### src/rtl/lighthouse_ootx_decoder_if.sv
// Bit-stream input and frame/byte outputs of the lighthouse OOTX decoder.
// The master side feeds decoded sweep bits; the slave side is the decoder.
interface lighthouse_ootx_decoder_if;
  logic        bit_strobe;
  logic        bit_data;
  logic [7:0]  byte_data;
  logic        byte_strobe;
  logic        frame_start;
  logic [15:0] frame_len;
  logic        frame_done;
  logic        frame_crc_ok;
  logic        frame_error;

  modport master (
    output bit_strobe, bit_data,
    input  byte_data, byte_strobe, frame_start, frame_len,
    input  frame_done, frame_crc_ok, frame_error
  );

  modport slave (
    input  bit_strobe, bit_data,
    output byte_data, byte_strobe, frame_start, frame_len,
    output frame_done, frame_crc_ok, frame_error
  );
endinterface

### src/rtl/lighthouse_ootx_decoder.sv
// Reassembles the base-station OOTX frame from one-bit-per-sweep data:
// preamble hunt, stuffing-bit removal, length word, payload byte stream and
// CRC32 check. Words are 16 bits MSB first, each followed by a stuffing 1.
module lighthouse_ootx_decoder #(
  parameter int MAX_LEN        = 64,
  parameter int PREAMBLE_ZEROS = 17
) (
  input  logic                      clk,
  input  logic                      reset,
  lighthouse_ootx_decoder_if.slave  bus
);

  localparam int            ZW       = $clog2(PREAMBLE_ZEROS + 1);
  localparam logic [ZW-1:0] ZERO_MAX = ZW'(PREAMBLE_ZEROS);
  localparam logic [ZW-1:0] ZERO_ONE = ZW'(1);
  localparam logic [15:0]   LEN_MAX  = 16'(MAX_LEN);

  typedef enum logic [1:0] {
    HUNT    = 2'd0,
    LEN     = 2'd1,
    PAYLOAD = 2'd2,
    CRC     = 2'd3
  } state_t;

  // Reflected IEEE CRC32 update of one byte, folded LSB first.
  function automatic logic [31:0] crc32_byte(input logic [31:0] crc, input logic [7:0] data);
    logic [31:0] c;
    c = crc ^ {24'h000000, data};
    for (int i = 0; i < 8; i++) begin
      if (c[0]) begin
        c = (c >> 1) ^ 32'hEDB88320;
      end else begin
        c = c >> 1;
      end
    end
    return c;
  endfunction

  state_t        state_r, state_s;
  logic [ZW-1:0] zero_cnt_r, zero_cnt_s;
  logic [4:0]    bit_cnt_r, bit_cnt_s;     // 0..15 data bits, 16 = stuffing bit
  logic [14:0]   shift_r, shift_s;         // previous 15 bits of the current word
  logic [15:0]   byte_idx_r, byte_idx_s;   // payload bytes consumed, pad included
  logic [15:0]   len_r, len_s;
  logic [31:0]   crc_r, crc_s;
  logic [23:0]   rx_r, rx_s;               // first three received CRC bytes
  logic          crc_word_r, crc_word_s;   // second CRC word in progress
  logic          fold_r, fold_s;           // a payload byte waits to be folded
  logic [7:0]    fold_byte_r, fold_byte_s;
  logic [7:0]    byte_data_r, byte_data_s;
  logic          byte_strobe_r, byte_strobe_s;
  logic          frame_start_r, frame_start_s;
  logic          frame_done_r, frame_done_s;
  logic          crc_ok_r, crc_ok_s;
  logic          frame_error_r, frame_error_s;
  logic [7:0]    byte_done_s;
  logic [15:0]   len_word_s;

  // Next-state, counters, CRC folding and output pulses.
  always_comb begin
    state_s       = state_r;
    zero_cnt_s    = zero_cnt_r;
    bit_cnt_s     = bit_cnt_r;
    shift_s       = shift_r;
    byte_idx_s    = byte_idx_r;
    len_s         = len_r;
    rx_s          = rx_r;
    crc_word_s    = crc_word_r;
    fold_s        = 1'b0;
    fold_byte_s   = fold_byte_r;
    byte_data_s   = byte_data_r;
    crc_ok_s      = crc_ok_r;
    byte_strobe_s = 1'b0;
    frame_start_s = 1'b0;
    frame_done_s  = 1'b0;
    frame_error_s = 1'b0;
    byte_done_s   = {shift_r[6:0], bus.bit_data};
    len_word_s    = {byte_done_s, shift_r[14:7]};
    if (fold_r) begin
      crc_s = crc32_byte(crc_r, fold_byte_r);
    end else begin
      crc_s = crc_r;
    end

    if (bus.bit_strobe) begin
      case (state_r)
        HUNT: begin
          if (!bus.bit_data) begin
            if (zero_cnt_r == ZERO_MAX) begin
              zero_cnt_s = zero_cnt_r;
            end else begin
              zero_cnt_s = zero_cnt_r + ZERO_ONE;
            end
          end else if (zero_cnt_r == ZERO_MAX) begin
            state_s    = LEN;
            bit_cnt_s  = 5'd0;
            zero_cnt_s = '0;
          end else begin
            zero_cnt_s = '0;
          end
        end
        LEN, PAYLOAD, CRC: begin
          if (bit_cnt_r == 5'd16) begin
            bit_cnt_s = 5'd0;
            if (!bus.bit_data) begin
              // This zero already counts toward the next preamble.
              frame_error_s = 1'b1;
              state_s       = HUNT;
              zero_cnt_s    = ZERO_ONE;
            end else if ((state_r == PAYLOAD) && (byte_idx_r >= len_r)) begin
              state_s = CRC;
            end else begin
              state_s = state_r;
            end
          end else begin
            shift_s   = {shift_r[13:0], bus.bit_data};
            bit_cnt_s = bit_cnt_r + 5'd1;
            if (bit_cnt_r[2:0] == 3'd7) begin
              case (state_r)
                LEN: begin
                  if (!bit_cnt_r[3]) begin
                    len_s = len_r;
                  end else if (len_word_s > LEN_MAX) begin
                    frame_error_s = 1'b1;
                    state_s       = HUNT;
                    zero_cnt_s    = '0;
                    bit_cnt_s     = 5'd0;
                  end else begin
                    frame_start_s = 1'b1;
                    len_s         = len_word_s;
                    crc_s         = 32'hFFFFFFFF;
                    byte_idx_s    = 16'd0;
                    crc_word_s    = 1'b0;
                    crc_ok_s      = 1'b0;
                    if (len_word_s == 16'd0) begin
                      state_s = CRC;
                    end else begin
                      state_s = PAYLOAD;
                    end
                  end
                end
                PAYLOAD: begin
                  // Bytes past the length are the pad byte: consumed silently.
                  if (byte_idx_r < len_r) begin
                    byte_data_s   = byte_done_s;
                    byte_strobe_s = 1'b1;
                    fold_s        = 1'b1;
                    fold_byte_s   = byte_done_s;
                  end else begin
                    byte_data_s = byte_data_r;
                  end
                  byte_idx_s = byte_idx_r + 16'd1;
                end
                CRC: begin
                  rx_s = {byte_done_s, rx_r[23:8]};
                  if (bit_cnt_r[3] && crc_word_r) begin
                    frame_done_s = 1'b1;
                    crc_ok_s     = ({byte_done_s, rx_r} == ~crc_r);
                    state_s      = HUNT;
                    zero_cnt_s   = '0;
                    bit_cnt_s    = 5'd0;
                  end else if (bit_cnt_r[3]) begin
                    crc_word_s = 1'b1;
                  end else begin
                    crc_word_s = crc_word_r;
                  end
                end
                default: begin
                  state_s = HUNT;
                end
              endcase
            end else begin
              byte_idx_s = byte_idx_r;
            end
          end
        end
        default: begin
          state_s = HUNT;
        end
      endcase
    end else begin
      state_s = state_r;
    end
  end

  // State, datapath and registered outputs.
  always_ff @(posedge clk or posedge reset) begin
    if (reset) begin
      state_r       <= HUNT;
      zero_cnt_r    <= '0;
      bit_cnt_r     <= 5'd0;
      shift_r       <= 15'd0;
      byte_idx_r    <= 16'd0;
      len_r         <= 16'd0;
      crc_r         <= 32'd0;
      rx_r          <= 24'd0;
      crc_word_r    <= 1'b0;
      fold_r        <= 1'b0;
      fold_byte_r   <= 8'd0;
      byte_data_r   <= 8'd0;
      byte_strobe_r <= 1'b0;
      frame_start_r <= 1'b0;
      frame_done_r  <= 1'b0;
      crc_ok_r      <= 1'b0;
      frame_error_r <= 1'b0;
    end else begin
      state_r       <= state_s;
      zero_cnt_r    <= zero_cnt_s;
      bit_cnt_r     <= bit_cnt_s;
      shift_r       <= shift_s;
      byte_idx_r    <= byte_idx_s;
      len_r         <= len_s;
      crc_r         <= crc_s;
      rx_r          <= rx_s;
      crc_word_r    <= crc_word_s;
      fold_r        <= fold_s;
      fold_byte_r   <= fold_byte_s;
      byte_data_r   <= byte_data_s;
      byte_strobe_r <= byte_strobe_s;
      frame_start_r <= frame_start_s;
      frame_done_r  <= frame_done_s;
      crc_ok_r      <= crc_ok_s;
      frame_error_r <= frame_error_s;
    end
  end

  assign bus.byte_data    = byte_data_r;
  assign bus.byte_strobe  = byte_strobe_r;
  assign bus.frame_start  = frame_start_r;
  assign bus.frame_len    = len_r;
  assign bus.frame_done   = frame_done_r;
  assign bus.frame_crc_ok = crc_ok_r;
  assign bus.frame_error  = frame_error_r;

endmodule

### src/flat_wrapper.sv
// flat-port wrapper written by rule: the top's interface ports become plain ports
module lighthouse_ootx_decoder_flat 
#(
  parameter int MAX_LEN        = 64,
  parameter int PREAMBLE_ZEROS = 17
)
  (clk, reset, bus_bit_strobe, bus_bit_data, bus_byte_data, bus_byte_strobe, bus_frame_start, bus_frame_len, bus_frame_done, bus_frame_crc_ok, bus_frame_error);
  lighthouse_ootx_decoder_if bus_i ();
  input  logic clk;
  input  logic reset;
  input wire logic [$bits(bus_i.bit_strobe)-1:0] bus_bit_strobe;
  input wire logic [$bits(bus_i.bit_data)-1:0] bus_bit_data;
  output wire logic [$bits(bus_i.byte_data)-1:0] bus_byte_data;
  output wire logic [$bits(bus_i.byte_strobe)-1:0] bus_byte_strobe;
  output wire logic [$bits(bus_i.frame_start)-1:0] bus_frame_start;
  output wire logic [$bits(bus_i.frame_len)-1:0] bus_frame_len;
  output wire logic [$bits(bus_i.frame_done)-1:0] bus_frame_done;
  output wire logic [$bits(bus_i.frame_crc_ok)-1:0] bus_frame_crc_ok;
  output wire logic [$bits(bus_i.frame_error)-1:0] bus_frame_error;
  assign bus_i.bit_strobe = bus_bit_strobe;
  assign bus_i.bit_data = bus_bit_data;
  assign bus_byte_data = bus_i.byte_data;
  assign bus_byte_strobe = bus_i.byte_strobe;
  assign bus_frame_start = bus_i.frame_start;
  assign bus_frame_len = bus_i.frame_len;
  assign bus_frame_done = bus_i.frame_done;
  assign bus_frame_crc_ok = bus_i.frame_crc_ok;
  assign bus_frame_error = bus_i.frame_error;
  lighthouse_ootx_decoder #(.MAX_LEN(MAX_LEN), .PREAMBLE_ZEROS(PREAMBLE_ZEROS)) u_core (.clk(clk), .reset(reset), .bus(bus_i));
endmodule
### config.mk
export PLATFORM = asap7
export DESIGN_NAME = lighthouse_ootx_decoder_flat
export DESIGN_NICKNAME = d
export VERILOG_FILES = /design/src/rtl/lighthouse_ootx_decoder_if.sv /design/src/rtl/lighthouse_ootx_decoder.sv /design/src/flat_wrapper.sv
export SDC_FILE = /design/constraint.sdc
export NUM_CORES = 1
export LEC_CHECK = 0
export BUFFER_PORTS_ARGS = -buffer_cell BUFx2_ASAP7_75t_R
export CAP_MARGIN = 40
export CORE_MARGIN = 1.5
export CORE_UTILIZATION = 55
export CORNER = TC
export DETAILED_ROUTE_END_ITERATION = 7
export PLACE_DENSITY = 0.82
export SLEW_MARGIN = 20
export SYNTH_ARGS = -nofsm -noshare
export SYNTH_HDL_FRONTEND = slang
export SYNTH_SLANG_ARGS = --single-unit
### constraint.sdc
# times in ps, capacitances in fF
create_clock -name clk -period 994 [get_ports clk]
set_input_delay 149.1 -clock clk [delete_from_list [all_inputs] [get_ports clk]]
set_output_delay 149.1 -clock clk [all_outputs]
set_load 1 [all_outputs]
### asap7_excerpts/config.mk
# Excerpt of asap7/config.mk
# A value set with ?= is a default, which the design's own settings replace.
export DONT_USE_CELLS          = *x1p*_ASAP7* *xp*_ASAP7*
export DONT_USE_CELLS          += SDF* ICG*
export PLACE_DENSITY ?= 0.60
export MIN_ROUTING_LAYER       ?= M2
export MIN_CLK_ROUTING_LAYER   ?= M4
export MAX_ROUTING_LAYER       ?= M7
### asap7_excerpts/tech.lef
# Excerpt of asap7/lef/asap7_tech_1x_201209.lef
LAYER M1
  TYPE ROUTING ;
  DIRECTION VERTICAL ;
  PITCH 0.036 ;
  WIDTH 0.018 ;
END M1
LAYER M2
  TYPE ROUTING ;
  DIRECTION HORIZONTAL ;
  WIDTH 0.018 ;
  PITCH 0.045 0.036 ;
END M2
LAYER M3
  TYPE ROUTING ;
  DIRECTION VERTICAL ;
  PITCH 0.036 ;
  WIDTH 0.018 ;
END M3
LAYER M4
  TYPE ROUTING ;
  DIRECTION HORIZONTAL ;
  PITCH 0.048 ;
  WIDTH 0.024 ;
END M4
LAYER M5
  TYPE ROUTING ;
  DIRECTION VERTICAL ;
  PITCH 0.048 ;
  WIDTH 0.024 ;
END M5
LAYER M6
  TYPE ROUTING ;
  DIRECTION HORIZONTAL ;
  PITCH 0.064 ;
  WIDTH 0.032 ;
END M6
LAYER M7
  TYPE ROUTING ;
  DIRECTION VERTICAL ;
  PITCH 0.064 ;
  WIDTH 0.032 ;
  TYPE ROUTING ;
  DIRECTION VERTICAL ;
END M7
# Excerpt of asap7/lef/asap7sc7p5t_28_R_1x_220121a.lef
SITE asap7sc7p5t
  CLASS CORE ;
  SIZE 0.054 BY 0.270 ;
END asap7sc7p5t
### asap7_excerpts/setRC.tcl
# Excerpt of asap7/setRC.tcl
# kohm/um and fF/um, for estimates until the routed wires are extracted.
set_layer_rc -layer M2 -resistance 4.62311E-02 -capacitance 1.84542E-01
set_layer_rc -layer M3 -resistance 3.63251E-02 -capacitance 1.53955E-01
set_layer_rc -layer M4 -resistance 2.03083E-02 -capacitance 1.89434E-01
set_layer_rc -layer M5 -resistance 1.93005E-02 -capacitance 1.71593E-01
set_layer_rc -layer M6 -resistance 1.18619E-02 -capacitance 1.76146E-01
set_layer_rc -layer M7 -resistance 1.25311E-02 -capacitance 1.47030E-01
set_wire_rc -signal -resistance 3.23151E-02 -capacitance 1.73323E-01
set_wire_rc -clock -resistance 5.13971E-02 -capacitance 1.44549E-01
### asap7_excerpts/cells.lib
/* An excerpt, not the whole library; the values are those that the flow read. It holds, for a
   selection of cell families, the type with the most instances after synthesis of run 1. Some cells
   of the worst setup path after synthesis of run 1 are included. Some of that path's arcs have
   their delay table, with only the index points near the path's slews and loads. Where several
   tables fit an arc's edges, the slowest sets its delay; tables that set no delay on this path are
   left out. All files have the units and conditions of the first. Everything else is left out. */
/* asap7/lib/NLDM/asap7sc7p5t_INVBUF_RVT_TT_nldm_220122.lib.gz */
library (asap7sc7p5t_INVBUF_RVT_TT_nldm_211120) {
  delay_model : table_lookup;
  capacitive_load_unit (1,ff);
  leakage_power_unit : "1pW";
  time_unit : "1ps";
  voltage_unit : "1V";
  nom_temperature : 25;
  nom_voltage : 0.7;
  operating_conditions (PVT_0P7V_25C) {
    process : 1;
    temperature : 25;
    voltage : 0.7;
  }
  lu_table_template (delay_template_7x7_x1) {
    variable_1 : input_net_transition;
    variable_2 : total_output_net_capacitance;
  }
  cell (BUFx6f_ASAP7_75t_R) {
    area : 0.1458;
    pin (Y) {
      direction : output;
      function : "A";
      timing () {
        related_pin : "A";
        timing_sense : positive_unate;
        timing_type : combinational;
        cell_rise (delay_template_7x7_x1) {
          index_1 ("10, 20");
          index_2 ("5.76, 11.52");
          values ( \
            "18.8364, 23.095", \
            "22.1322, 26.3731" \
          );
        }
      }
    }
    pin (A) {
      direction : input;
      capacitance : 1.20287;
    }
  }
  cell (INVx1_ASAP7_75t_R) {
    area : 0.04374;
    leakage_power () {
      value : 51.1588;
    }
    pin (Y) {
      direction : output;
      function : "!A";
      timing () {
        related_pin : "A";
        timing_sense : negative_unate;
        timing_type : combinational;
        cell_rise (delay_template_7x7_x1) {
          index_1 ("5, 10");
          index_2 ("2.88, 5.76, 11.52");
          values ( \
            "15.5755, 26.9756, 49.6911", \
            "17.3129, 28.738, 51.4415" \
          );
        }
      }
    }
    pin (A) {
      direction : input;
      capacitance : 0.619928;
    }
  }
}
/* asap7/lib/NLDM/asap7sc7p5t_OA_RVT_TT_nldm_211120.lib.gz */
library (asap7sc7p5t_OA_RVT_TT_nldm_211120) {
  lu_table_template (delay_template_7x7_x1) {
    variable_1 : input_net_transition;
    variable_2 : total_output_net_capacitance;
  }
  cell (OA21x2_ASAP7_75t_R) {
    area : 0.10206;
    pin (Y) {
      direction : output;
      function : "(A1 * B) + (A2 * B)";
      timing () {
        related_pin : "A2";
        timing_sense : positive_unate;
        timing_type : combinational;
        cell_rise (delay_template_7x7_x1) {
          index_1 ("10, 20");
          index_2 ("1.44, 2.88");
          values ( \
            "21.9589, 25.6327", \
            "25.0815, 28.7889" \
          );
        }
      }
    }
    pin (A1) {
      direction : input;
      capacitance : 0.554684;
    }
    pin (A2) {
      direction : input;
      capacitance : 0.584891;
    }
    pin (B) {
      direction : input;
      capacitance : 0.572654;
    }
  }
}
/* asap7/lib/NLDM/asap7sc7p5t_SEQ_RVT_TT_nldm_220123.lib */
library (asap7sc7p5t_SEQ_RVT_TT_nldm_220123) {
  cell (DFFASRHQNx1_ASAP7_75t_R) {
    area : 0.37908;
    leakage_power () {
      value : 288.555;
    }
    pin (QN) {
      direction : output;
      function : "IQN";
    }
    pin (CLK) {
      direction : input;
      capacitance : 0.462899;
    }
    pin (D) {
      direction : input;
      capacitance : 0.561679;
    }
    pin (RESETN) {
      direction : input;
      capacitance : 0.73979;
    }
    pin (SETN) {
      direction : input;
      capacitance : 1.07945;
    }
    ff (IQN,IQNN) {
      clear : "!SETN";
      clocked_on : "CLK";
      next_state : "!D";
      preset : "!RESETN";
    }
  }
}
/* asap7/lib/NLDM/asap7sc7p5t_SIMPLE_RVT_TT_nldm_211120.lib.gz */
library (asap7sc7p5t_SIMPLE_RVT_TT_nldm_211120) {
  lu_table_template (delay_template_7x7_x1) {
    variable_1 : input_net_transition;
    variable_2 : total_output_net_capacitance;
  }
  cell (AND2x2_ASAP7_75t_R) {
    area : 0.08748;
    leakage_power () {
      value : 149.786;
    }
    pin (Y) {
      direction : output;
      function : "(A * B)";
    }
    pin (A) {
      direction : input;
      capacitance : 0.483326;
    }
    pin (B) {
      direction : input;
      capacitance : 0.526322;
    }
  }
  cell (AND2x4_ASAP7_75t_R) {
    area : 0.1458;
    pin (Y) {
      direction : output;
      function : "(A * B)";
      timing () {
        related_pin : "B";
        timing_sense : positive_unate;
        timing_type : combinational;
        cell_rise (delay_template_7x7_x1) {
          index_1 ("10, 20, 40");
          index_2 ("2.88, 5.76, 11.52");
          values ( \
            "20.1789, 23.7591, 30.0405", \
            "23.3771, 26.9482, 33.2286", \
            "28.2726, 31.9331, 38.3142" \
          );
        }
      }
    }
    pin (A) {
      direction : input;
      capacitance : 1.02282;
    }
    pin (B) {
      direction : input;
      capacitance : 0.986417;
    }
  }
  cell (AND4x1_ASAP7_75t_R) {
    area : 0.10206;
    pin (Y) {
      direction : output;
      function : "(A * B * C * D)";
      timing () {
        related_pin : "D";
        timing_sense : positive_unate;
        timing_type : combinational;
        cell_rise (delay_template_7x7_x1) {
          index_1 ("5, 10, 20, 40, 80");
          index_2 ("0.72, 1.44, 2.88");
          values ( \
            "29.5886, 33.749, 40.7354", \
            "30.4969, 34.6569, 41.6379", \
            "32.0554, 36.2086, 43.1849", \
            "34.6562, 38.8643, 45.865", \
            "38.5655, 42.8539, 50.0161" \
          );
        }
      }
    }
    pin (A) {
      direction : input;
      capacitance : 0.59462;
    }
    pin (B) {
      direction : input;
      capacitance : 0.552521;
    }
    pin (C) {
      direction : input;
      capacitance : 0.549304;
    }
    pin (D) {
      direction : input;
      capacitance : 0.567779;
    }
  }
  cell (AND4x2_ASAP7_75t_R) {
    area : 0.11664;
    pin (Y) {
      direction : output;
      function : "(A * B * C * D)";
      timing () {
        related_pin : "A";
        timing_sense : positive_unate;
        timing_type : combinational;
        cell_rise (delay_template_7x7_x1) {
          index_1 ("20, 40");
          index_2 ("1.44, 2.88");
          values ( \
            "36.3414, 41.0881", \
            "42.2259, 46.9299" \
          );
        }
      }
    }
    pin (A) {
      direction : input;
      capacitance : 0.594102;
    }
    pin (B) {
      direction : input;
      capacitance : 0.551155;
    }
    pin (C) {
      direction : input;
      capacitance : 0.548683;
    }
    pin (D) {
      direction : input;
      capacitance : 0.565816;
    }
  }
  cell (NAND2x1_ASAP7_75t_R) {
    area : 0.08748;
    leakage_power () {
      value : 91.2355;
    }
    pin (Y) {
      direction : output;
      function : "(!A) + (!B)";
    }
    pin (A) {
      direction : input;
      capacitance : 0.990183;
    }
    pin (B) {
      direction : input;
      capacitance : 0.990331;
    }
  }
  cell (XNOR2x1_ASAP7_75t_R) {
    area : 0.17496;
    pin (Y) {
      direction : output;
      function : "(A * B) + (!A * !B)";
      timing () {
        related_pin : "B";
        timing_sense : positive_unate;
        timing_type : combinational;
        when : "A";
        cell_rise (delay_template_7x7_x1) {
          index_1 ("10, 20, 40, 80");
          index_2 ("0.72, 1.44, 2.88");
          values ( \
            "20.511, 22.589, 26.14", \
            "22.8288, 24.8575, 28.4191", \
            "26.5616, 28.6793, 32.3506", \
            "32.2689, 34.4642, 38.1911" \
          );
        }
      }
    }
    pin (A) {
      direction : input;
      capacitance : 1.51956;
    }
    pin (B) {
      direction : input;
      capacitance : 1.51635;
    }
  }
  cell (XNOR2x2_ASAP7_75t_R) {
    area : 0.16038;
    leakage_power () {
      value : 236.537;
    }
    pin (Y) {
      direction : output;
      function : "(A * B) + (!A * !B)";
    }
    pin (A) {
      direction : input;
      capacitance : 0.972655;
    }
    pin (B) {
      direction : input;
      capacitance : 0.940348;
    }
  }
}
Word level (Yosys, flattened, before mapping):

Index checks and enable logic that the tools add are counted.

* flip-flop bits (word level): 129
* input port bits: 4
* output and inout port bits: 29
* word-level logic and storage cells: 164

* add/subtract/negate cells: 3
* order comparisons: 3
* equal/unequal tests: 23
* multiplexer cells: 91
* bitwise logic cells: 12
* reductions and logical operators: 17

Operators with widths (number)
* $mux W32: 23
* $not A13 Y14: 8
* $mux W5: 15
* $pmux W5 S2: 4
* $mux W1: 33
* $eq A32 B32 Y1: 1
* $mux W16: 2
* $not A32 Y32: 1
* $pmux W16 S2: 1
* $xor A32 B8 Y32: 1
* $reduce_and A8 Y1: 3
* $mux W2: 9
* $add A16 B1 Y16 const B: 1
* $ge A16 B16 Y1: 1
* $gt A16 B7 Y1 const B: 1
* $logic_not A16 Y1: 1
* $lt A16 B16 Y1: 1
* $reduce_and A7 Y1: 2
* $ne A4 B2 Y1 const B: 3
* $add A5 B1 Y5 const B: 2
* $eq A5 B5 Y1 const B: 2
* $reduce_and A9 Y1: 1
* $ne A2 B1 Y1 const B: 4
* $ne A2 B2 Y1 const B: 3
* other kinds (19): 26

Logic depth before layout (Yosys ltp):

Gate-level depths: netlist of run 1.

* depth after elaboration: 32
* gate-level depth with buffers: 9
* mapped depth without buffers: 7

Worst setup path after synthesis of run 1:

No wires, ideal clock.

* path kind: input -> register
* start point: input bus_bit_data
* end point: register u_core.byte_idx_r[7]
* library setup time: 18.5 ps
* arrival: 372.3 ps
* data required time: 975.5 ps
* setup slack: 603.2 ps
* stages on the path: 8
* path buffers: 1
* path through: INVx1 > AND4x2 > AND4x1 > OA21x2 > BUFx6f > AND4x1 > XNOR2x1 > AND2x4

* word-level cells in the longest chain between the ends: 3

RTL lines
* from (decl): line flat_wrapper.sv:12 `input wire logic [$bits(bus_i.bit_data)-1:0] bus_bit_data;`
* $gt A16 B7 Y1: line lighthouse_ootx_decoder.sv:123 `end else if (len_word_s > LEN_MAX) begin`
* $ne A2 B2 Y1 (no source line)
* $reduce_and A7 Y1 (no source line)
* to (signal assigned): line lighthouse_ootx_decoder.sv:211 `byte_idx_r <= byte_idx_s;`
* to (decl): line lighthouse_ootx_decoder.sv:43 `logic [15:0] byte_idx_r, byte_idx_s;`

No other way between the ends.
A chain may end at the register's enable or synchronous reset.

Worst setup path in the final report of run 1:

* start point: register u_core.shift_r[4]
* end point: register u_core.len_r[3], in the netlist u_core.bus.frame_len[3]

* word-level cells in the longest chain between the ends: 3

RTL lines
* from (decl): line lighthouse_ootx_decoder.sv:42 `logic [14:0] shift_r, shift_s;`
* from (signal assigned): line lighthouse_ootx_decoder.sv:210 `shift_r <= shift_s;`
* $gt A16 B7 Y1: line lighthouse_ootx_decoder.sv:123
* $not A1 Y1 (no source line)
* $reduce_and A7 Y1 (no source line)
* to (signal assigned): line lighthouse_ootx_decoder.sv:212 `len_r <= len_s;`
* to (decl): line lighthouse_ootx_decoder.sv:44 `logic [15:0] len_r, len_s;`

No other way between the ends.

The excerpt's cells in the synthesized netlist of run 1:

Cells by type
* DFFASRHQNx1: number 129, area 48.901 µm²
* XNOR2x2: number 91, area 14.595 µm²
* AND2x2: number 76, area 6.648 µm²
* NAND2x1: number 75, area 6.561 µm²
* INVx1: number 59, area 2.581 µm²
* OA21x2: number 31, area 3.164 µm²
* AND4x1: number 13, area 1.327 µm²
* BUFx6f: number 7, area 1.021 µm²
* XNOR2x1: number 3, area 0.525 µm²
* AND2x4: number 2, area 0.292 µm²
* AND4x2: number 1, area 0.117 µm²
* other types (29): number 255, area 27.119 µm²
* all cells: number 742, area 112.849 µm²

Worst setup path after synthesis of run 1, arc by arc:

No wires, ideal clock.

* path kind: input -> register
* arrival at the input port: 149.1 ps

Arc by arc
* INVx1: pins A -> Y, edges fall -> rise, input slew 0.0 ps, fanout 6, load 4.01 fF, arc delay 18.3 ps, arrival at the output 167.4 ps
* AND4x2: pins A -> Y, edges rise -> rise, input slew 37.1 ps, fanout 4, load 2.65 fF, arc delay 45.3 ps, arrival at the output 212.7 ps
* AND4x1: pins D -> Y, edges rise -> rise, input slew 22.5 ps, fanout 2, load 1.10 fF, arc delay 34.6 ps, arrival at the output 247.3 ps
* OA21x2: pins A2 -> Y, edges rise -> rise, input slew 18.3 ps, fanout 1, load 1.20 fF, arc delay 23.9 ps, arrival at the output 271.3 ps
* BUFx6f: pins A -> Y, edges rise -> rise, input slew 11.3 ps, fanout 9, load 6.56 fF, arc delay 19.8 ps, arrival at the output 291.1 ps
* AND4x1: pins D -> Y, edges rise -> rise, input slew 13.9 ps, fanout 1, load 1.51 fF, arc delay 35.6 ps, arrival at the output 326.7 ps
* XNOR2x1: pins B -> Y, edges rise -> rise, input slew 21.9 ps, fanout 1, load 0.99 fF, arc delay 23.9 ps, arrival at the output 350.6 ps
* AND2x4: pins B -> Y, edges rise -> rise, input slew 24.8 ps, fanout 1, load 0.56 fF, arc delay 21.6 ps, arrival at the output 372.3 ps

* arrival: 372.3 ps
* data required time: 975.5 ps
* setup slack: 603.2 ps

==> flow_summary_export.csv, run 1 <==
group,metric,value,unit
cts,postCtsSetupRepairBufs,0,
cts,clkLatencyLatePin,86,ps
logic_synthesis,synth.most_common_cell,"DFFASRHQNx1",
timing,finalWorstSetupSlack,513,ps
power,p_total,1.14,mW
detailed_routing,drt-pass1-iter-count,3,
detailed_routing,ant_nets,0,
detailed_routing,drt-total-wl,2210,um
logic_synthesis,synthTopCellsByCount,"DFFASRHQNx1 (129), XNOR2x2 (91), AND2x2 (76)",
die,die_area,300,um2
layout,areaGrowthSynthToFinish,13.2,%
cts,cts_root_buf,"BUFx4",
logic_synthesis,yosys_warnings,1,
logic_synthesis,ys_seq_area_share,43.3,%
timing,fin_crit_sh,48.4,%
detailed_routing,drt_iter0_drc,247,
power,intPower,0.716,mW
detailed_routing,drt-vias-per-instance,7.33,
timing,hold_viol_final,0,
timing,rsz0062_at_grt,"false",
timing,worst_pin_slew,235,ps
logic_synthesis,synth_seq_cells,129,
cts,cts-htree-levels,4,
layout,multi_input_area,58.3,um2
critical_path,cp_data_required_time,1058,ps
placement,dp_hpwl,1610,um
cts,cts_resized,0,
timing,fin_skew,7.28,ps
layout,drive_above_1_share,35.3,%
timing,setup-tns-final,0,ps
die,die_w,17.3,um
power,p_sw,0.427,mW
die,ios,33,
logic_synthesis,synthDistinctLibCells,40,
power,clkPwrFrac,13.4,%
die,rows,52,
global_route,grt_pass1_vias,6535,
logic_synthesis,synth_flop_cell,"DFFASRHQNx1",
detailed_routing,vias,7450,
cts,cts_tree,"done",
layout,n_antenna_cell,0,
power,sequentialPowerShare,26.2,%
critical_path,worstSetupStartpointType,"register",
global_route,grt_pass1_wl,3510,um
layout,nFillCells,994,
die,coreArea,201,um2
power,p_comb_share,60.4,%
critical_path,cp_max_fo,36,
logic_synthesis,syn-cell-area,113,um2
logic_synthesis,synthTopCellsByArea,"DFFASRHQNx1 (43%), XNOR2x2 (13%), AND2x2 (5.9%)",
critical_path,critPathArrivalTime,545,ps
power,switching_share,37.4,%
job,cap_violations,0,
logic_synthesis,syn-instance-count,742,
layout,regArea,48.9,um2
global_route,grt_usage,9.06,%
detailed_routing,wl_per_cell,2.18,um
power,max-vdd-ir-drop,3.68,mV
placement,port_buffers,32,
power,p_leak,92.1,nW
die,fp.dieH,17.3,um
cts,numCtsBuffers,17,
critical_path,end_kind,"register",
cts,clk_pin_slew_worst_paths,18,ps
placement,pre_cts_slack,450,ps
timing,setup_viol,0,
detailed_routing,drc_errors,0,
logic_synthesis,synth_top_area_share,43.3,%
timing,maxSlewViolCount,0,
die,start_util,56.2,%
logic_synthesis,avgSynthCellArea,0.152,um2
worst_hold_path,hp-class,"reg2reg",
cts,clk_path_buf_depth,2,
timing,max_freq,2080,MHz
status,outcome,"finished clean",
global_route,grt_max_degree,61,
power,power_density,8940,nW/um2
logic_synthesis,yosysTopAreaCell,"DFFASRHQNx1",
cts,cts_sinks,129,
logic_synthesis,async_flop_share,100,%
cts,ctsHoldBuffers,0,
placement,gp_congestion,0.578,
layout,fin_nets,903,
timing,layout_min_cycle_time,481,ps
critical_path,criticalPathCategory,"reg2reg",
timing,relSlewSlack,26.6,%
global_route,grt.overflow.total,0,
[sequential cells by signal, summed over array words and instances, names as in the netlist]
| signal | flops |
|---|---|
| u_core.crc_r | 32 |
| u_core.rx_r | 24 |
| u_core.bus.frame_len | 16 |
| u_core.byte_idx_r | 16 |
| u_core.shift_r | 15 |
| u_core.fold_byte_r | 8 |
| u_core.bit_cnt_r | 5 |
| u_core.zero_cnt_r | 5 |
| u_core.state_r | 2 |
| u_core.bus.byte_strobe | 1 |
| u_core.bus.frame_crc_ok | 1 |
| u_core.bus.frame_done | 1 |
| u_core.bus.frame_error | 1 |
| u_core.bus.frame_start | 1 |
| u_core.crc_word_r | 1 |
[final timing paths]
kind | start | endpoint | slack [ps] | depth (start not counted)
worst max-delay path | u_core.shift_r[4]$_DFFE_PP0P_ | u_core.bus.frame_len[3]$_DFFE_PP0P_ | 513 | 6
worst min-delay path | u_core.zero_cnt_r[4]$_DFFE_PP0P_ | u_core.zero_cnt_r[4]$_DFFE_PP0P_ | 58 | 1
worst max register to register | u_core.shift_r[4]$_DFFE_PP0P_ | u_core.bus.frame_len[3]$_DFFE_PP0P_ | 513 | 6
worst min register to register | u_core.zero_cnt_r[4]$_DFFE_PP0P_ | u_core.zero_cnt_r[4]$_DFFE_PP0P_ | 58 | 1
max in group asynchronous | reset | u_core.shift_r[0]$_DFFE_PP0P_ | 756 | 5
min in group asynchronous | reset | u_core.byte_idx_r[6]$_DFFE_PP0P_ | 72 | 2
[worst max-delay path: stages (launching register included)]
cell and delay (ps):
DFFASRHQNx1 97, AND4x1 45, AND4x2 43, NAND2x1 21, OR3x1 103, INVx3 99
OA21x2 42
[power by group through the flow]
stage	sequential [mW]	combinational, mW	clock (mW)
floorplan	0.274	0.647	0
global placement	0.300	0.675	0
detailed placement	0.301	0.682	0
CTS	0.299	0.684	0.153
global route	0.304	0.709	0.159
finish	0.300	0.690	0.153
[final cells by class]
type	instances	share of cell area, %
multi-input combinational	520	45.7
sequential	129	38.3
tie	129	4.42
timing repair buffer	42	3.38
clock buffer	18	2.77
tap	104	2.37
inverter	60	2.10
clock inverter	14	1.04
[metal layers]
layer / vias up / routed length (um) / global-route usage, %
M5: 0 / 40 / 1.77
M2: 4267 / 826 / 22.4
M3: 517 / 1100 / 17.8
M4: 44 / 246 / 2.42
M6: 0 / 0 / 0
M1: 2622 / - / -
M7: - / 0 / 0
[metrics by stage]
stage	hold WS (ps)	instance area [um2]	util, %	cells
finish	57.7	128	63.6	1016
floorplan	55.0	118	-	870
global route	59.9	128	63.6	1016
global placement	57.3	121	60.3	976
detailed placement	58.3	122	60.7	980
CTS	58.0	127	63.2	1012
[layout by cell type, fill, tap and decap left out, drive strengths merged, types with 19 or more instances in the layout]
cell type,n
AOI21,49
XNOR2,94
INV,74
DFFASRHQN,129
AND2,78
NAND2,76
OA21,31
BUF,60
TIEHI,129
XOR2,19
AO21,49
[kinds of logic after synthesis]
logic type | count (synthesis) | synth area share (%)
simple gates | 243 | 19.7
compound gates | 163 | 15.8
flops | 129 | 43.3
xor+xnor | 113 | 16.1
buf+inv | 92 | 4.94
fa+ha+maj | 1 | 0.116
other cells | 1 | 0.0388
(Power assumes the default switching activity.)
==> run 2, diff against run 1 <==
clock period = 450 ps   (was 994 ps; I/O delays follow)
==> run 2 against run 1 <==
Effect of this change:
- core utilization is essentially flat
- clock skew fell by 0.80 ps
- die area is the same
- non-clock buffer count up 3
- count of clock-buffer cells in the layout up 7
- critical path depth grew 1
- routed wire length fell by 2.1%
- clock power is 140% higher
- final cell count increased by 0.20%
- sequential share of layout area is essentially flat
- critical endpoint is now u_core.byte_idx_r[7]$_DFFE_PP0P_
==> flow_summary_export.csv, run 2 (same netlist as run 1, synthesis figures left out) <==
group,metric,value,unit
status,outcome,"finished clean",
critical_path,cp_data_required_time,515,ps
worst_hold_path,hp-start,"bus_bit_strobe",
die,die_area,300,um2
layout,n_antenna_cell,0,
critical_path,worstSetupStartpointType,"register",
timing,fin_skew,6.48,ps
cts,postCtsSetupRepairBufs,0,
power,power_density,19900,nW/um2
layout,postLayoutCoreUtil,63.6,%
timing,hold_viol_final,0,
timing,max_freq,2770,MHz
die,coreArea,201,um2
timing,rsz0062_at_grt,"false",
placement,gp_congestion,0.583,
critical_path,cp_cell_sequence,"OR3x2 > OR3x1 > NOR2x1 > OA21x2 > AND4x1 > XNOR2x1 > AND2x4",
critical_path,cp_slowest_cell,"DFFASRHQNx1",
cts,clkLatencyLatePin,85,ps
die,start_util,56.2,%
layout,regMostFlops,"u_core.crc_r",
timing,fin_crit_sh,80.3,%
cts,cts_root_buf,"BUFx4",
cts,cts-htree-levels,4,
placement,dp_hpwl,1570,um
layout,fin_nets,906,
timing,setup_viol,0,
timing,layout_min_cycle_time,361,ps
power,p_leak,92.1,nW
global_route,grt_pass1_wl,3430,um
power,max-vdd-ir-drop,8.41,mV
cts,clk_path_buf_depth,2,
layout,largestRegisters,"u_core.crc_r: 32 flops, u_core.rx_r: 24 flops",
detailed_routing,wl_per_cell,2.13,um
cts,clk_pin_slew_worst_paths,16,ps
cts,cts_resized,0,
timing,relSlewSlack,43.0,%
cts,cts_sinks,129,
die,ios,33,
global_route,grt_pass1_vias,6437,
critical_path,cp_max_fo,9,
detailed_routing,vias,7214,
job,cap_violations,0,
timing,maxSlewViolCount,0,
cts,ctsHoldBuffers,0,
critical_path,critPathArrivalTime,426,ps
die,rows,52,
detailed_routing,drt-vias-per-instance,7.09,
global_route,grt_usage,8.87,%
global_route,grt.overflow.total,0,
critical_path,crit_start,"u_core.bit_cnt_r[0]$_DFFE_PP0P_",
critical_path,reg2reg_from,"u_core.bit_cnt_r[0]$_DFFE_PP0P_",
detailed_routing,drt_iter0_drc,170,
layout,layout_common_cells,"DFFASRHQNx1 (129), TIEHIx1 (129), XNOR2x2 (91)",
placement,port_buffers,32,
critical_path,critPathMaxStageDelay,87,ps
die,fp.dieH,17.3,um
timing,hold_slack,4.73,ps
critical_path,criticalPathCategory,"reg2reg",
layout,areaGrowthSynthToFinish,13.3,%
cts,cts_tree,"done",
worst_hold_path,hp-class,"in2reg",
timing,worst_pin_slew,182,ps
global_route,grt_max_degree,50,
detailed_routing,drt-pass1-iter-count,4,
layout,drive_above_1_share,35.4,%
detailed_routing,ant_nets,0,
timing,setup-tns-final,0,ps
die,die_w,17.3,um
detailed_routing,drt-total-wl,2160,um
cts,numCtsBuffers,17,
critical_path,end_kind,"register",
detailed_routing,drc_errors,0,
layout,largest_reg_flops,32,
run 2: critical path, delay by kind of cell (launching register included):
| family | cells | cell delay (ps) |
|---|---|---|
| and+or+nand+nor | 5 | 188 |
| DFF | 1 | 87 |
| xor gates and xnor gates | 1 | 24 |
| AOI/OAI and AO/OA | 1 | 38 |
run 2: path summary, 6_finish.rpt:
| path | depth (start not counted) | end | slack, ps |
|---|---|---|---|
| setup / recovery | 7 | u_core.byte_idx_r[7]$_DFFE_PP0P_ | 89 |
| hold / removal | 2 | u_core.bus.frame_error$_DFF_PP0_ | 5 |
| max in group asynchronous | 3 | u_core.fold_byte_r[0]$_DFFE_PP0P_ | 344 |
| hold reg to reg | 1 | u_core.zero_cnt_r[4]$_DFFE_PP0P_ | 58 |
| setup reg to reg | 7 | u_core.byte_idx_r[7]$_DFFE_PP0P_ | 89 |
| min in group asynchronous | 2 | u_core.rx_r[13]$_DFFE_PP0P_ | 5 |
run 2: where the power goes:
group / total, mW / internal [mW] / switching, mW
Combinational: 1.53 / 0.926 / 0.601
Clock: 0.363 / 0.224 / 0.139
Sequential: 0.647 / 0.478 / 0.169
run 2: layer usage:
| metal | wire (um) | vias to the layer above | track usage, % |
|---|---|---|---|
| M2 | 828 | 4071 | 22.2 |
| M4 | 226 | 44 | 2.30 |
| M6 | 0 | 0 | 0 |
| M7 | 0 | - | 0 |
| M3 | 1060 | 469 | 17.1 |
| M5 | 45 | 2 | 1.95 |
| M1 | - | 2628 | - |
run 2: through the flow:
step	std cells	setup slack, ps	total power [mW]	cell area [um2]
floorplan	870	35.2	2.03	118
finish	1018	88.6	2.54	128
global placement	984	101	2.15	122
CTS	1016	92.1	2.53	128
global route	1018	80.8	2.61	128
detailed placement	985	96.8	2.17	122
run 2: area by class of cell:
| class | count | area [um2] |
|---|---|---|
| flip-flops and latches | 129 | 48.9 |
| clock inverters | 6 | 0.481 |
| inverters | 60 | 2.68 |
| tie cells | 129 | 5.64 |
| repair buffers | 45 | 3.94 |
| well taps | 104 | 3.03 |
| fillers | 1005 | 73.1 |
| multi-input cells | 520 | 58.3 |
| clock buffers | 25 | 4.81 |
==> run 3, diff against run 2 <==
PLACE_DENSITY = 0.85   (was 0.82)
clock period = 290 ps   (was 450 ps; I/O delays follow)
==> run 3 against run 2 <==
Effect of this change:
- the flow now finishes with violations (setup timing)
- register-to-register slack worse by 120 ps
- sequential cell count stayed put
- sequential share of layout area is 4.3 points lower
- routed wire length is 17% higher
- sequential power is 41% higher
- clock power is 60% higher
- critical path depth stayed put
- power is 81% higher
- combinational power is 100% higher
- fmax is 12% higher
- first-iteration DRC count is 5.9% higher
- largest cell class unchanged
- largest power group unchanged
==> flow_summary_export.csv, run 3 (same netlist as run 1, synthesis figures left out) <==
group,metric,value,unit
global_route,grt.overflow.total,0,
placement,gp_congestion,0.587,
power,max-vdd-ir-drop,14.3,mV
die,start_util,56.2,%
die,coreArea,201,um2
timing,max_freq,3110,MHz
die,fp.dieH,17.3,um
critical_path,criticalPathCategory,"reg2reg",
placement,dp_hpwl,1770,um
timing,fin_skew,6.31,ps
layout,largest_reg_flops,32,
critical_path,end_kind,"register",
detailed_routing,drt-total-wl,2540,um
critical_path,r2r-end,"u_core.byte_idx_r[7]$_DFFE_PP0P_",
die,ios,33,
die,die_area,300,um2
critical_path,crit_start,"u_core.shift_r[4]$_DFFE_PP0P_",
critical_path,crit_end,"u_core.byte_idx_r[7]$_DFFE_PP0P_",
die,rows,52,
timing,maxSlewViolCount,0,
detailed_routing,drc_errors,0,
job,cap_violations,0,
global_route,grt_usage,10.0,%
critical_path,critPathArrivalTime,386,ps
placement,port_buffers,32,
detailed_routing,ant_nets,0,
timing,setup_viol,75,
power,power_density,31900,nW/um2
timing,hold_slack,8.56,ps
timing,fin_crit_sh,111,%
critical_path,worstSetupStartpointType,"register",
layout,fin_nets,1064,
cts,cts_root_buf,"BUFx4",
placement,pre_cts_slack,-21.4,ps
timing,layout_min_cycle_time,322,ps
timing,relSlewSlack,60.3,%
layout,regMostFlops,"u_core.crc_r",
cts,cts_sinks,129,
detailed_routing,drt_iter0_drc,180,
power,p_leak,119,nW
placement,placed_cell_area,135,um2
cts,clk_path_buf_depth,2,
layout,largestRegisters,"u_core.crc_r: 32 flops, u_core.rx_r: 24 flops",
cts,cts_tree,"done",
status,violations,"setup timing",
detailed_routing,drt-pass1-iter-count,3,
cts,cts-htree-levels,4,
cts,clk_pin_slew_worst_paths,17,ps
detailed_routing,drt-vias-per-instance,6.83,
global_route,grt_pass1_wl,3850,um
critical_path,critPathMaxStageDelay,62,ps
critical_path,reg2reg_from,"u_core.shift_r[4]$_DFFE_PP0P_",
critical_path,cp_data_required_time,354,ps
layout,drive_above_1_share,46.2,%
worst_hold_path,hp-class,"in2reg",
critical_path,cp_max_fo,7,
status,outcome,"finished with violations",
critical_path,cp_slowest_cell,"DFFASRHQNx1",
timing,hold_viol_final,0,
global_route,grt_pass1_vias,7327,
layout,postLayoutCoreUtil,71.6,%
layout,layout_common_cells,"BUFx3 (140), DFFASRHQNx1 (129), TIEHIx1 (129)",
timing,rsz0062_at_grt,"true",
critical_path,cp_cell_sequence,"AND4x1 > AND4x2 > AND4x1 > OA21x2 > AND4x1 > XNOR2x1 > AND2x4",
critical_path,r2r_cells,7,
timing,finalWorstSetupSlack,-31.6,ps
global_route,grt_max_degree,57,
cts,clkLatencyLatePin,85,ps
critical_path,rrSetupSlack,-32,ps
cts,numCtsBuffers,17,
layout,design_area,144,um2
layout,areaGrowthSynthToFinish,27.5,%
die,die_w,17.3,um
timing,worst_pin_slew,127,ps
layout,final_common_cell,"BUFx3",
critical_path,cpMostUsedCell,"AND4x1",
detailed_routing,wl_per_cell,2.16,um
layout,n_antenna_cell,0,
timing,setup-tns-final,-983,ps
detailed_routing,vias,8037,
run 3: worst min-delay path by stage:
stage,from,end,cells past startpoint
finish,bus_bit_data,u_core.shift_r[0]$_DFFE_PP0P_,3
floorplan,bus_bit_strobe,u_core.bus.frame_error$_DFF_PP0_,1
global placement,u_core.zero_cnt_r[4]$_DFFE_PP0P_,u_core.zero_cnt_r[4]$_DFFE_PP0P_,1
global route,bus_bit_data,u_core.shift_r[0]$_DFFE_PP0P_,3
CTS,bus_bit_data,u_core.shift_r[0]$_DFFE_PP0P_,3
detailed placement,u_core.zero_cnt_r[4]$_DFFE_PP0P_,u_core.zero_cnt_r[4]$_DFFE_PP0P_,1
run 3: metrics by stage:
step,std cells,power (mW)
5_1_grt,1177,4.69
2_1_floorplan,870,3.16
4_1_cts,1164,4.50
6_report,1177,4.59
3_5_place_dp,1115,3.80
3_3_place_gp,1115,3.77
run 3: where the power goes:
group | internal, mW | switching [mW] | leakage, nW
combinational | 1.89 | 1.20 | 87.8
sequential | 0.742 | 0.170 | 23.1
clock | 0.350 | 0.231 | 7.96
total | 2.99 | 1.60 | 119
run 3: cell type report:
cell class | instances | area [um2]
Inverter | 60 | 2.71
Clock buffer | 24 | 4.74
Timing Repair Buffer | 203 | 18.9
Tap cell | 104 | 3.03
Fill cell | 825 | 57.1
Clock inverter | 8 | 0.758
Tie cell | 129 | 5.64
Sequential cell | 129 | 48.9
Multi-Input combinational cell | 520 | 59.2
run 3: critical path: cells and delay by family (launching register included):
kind            cells  cell delay (ps)
compound gates      1               38
xor+xnor            1               25
flops               1               62
simple gates        5              173
run 3: repair_timing:
item / 4_1_cts / 5_1_grt
endpoints found under the hold margin: 36 / 0
endpoints found under the setup margin: 60 / 99
cloned: 2 / 2
hold buffers: 4 / 0
pin swaps: 52 / 32
resized for setup: 19 / 15
setup buffers: 12 / 11
run 3: routing by layer:
| metal | global-route usage (%) | share of wire [%] | wire [um] | up-vias |
|---|---|---|---|---|
| M7 | 0 | 0 | 0 | - |
| M6 | 0 | 0 | 0 | 0 |
| M5 | 1.89 | 1.6 | 40 | 0 |
| M4 | 2.71 | 12 | 315 | 44 |
| M3 | 21.5 | 53 | 1340 | 565 |
| M2 | 22.7 | 33 | 846 | 4483 |
| M1 | - | - | - | 2945 |
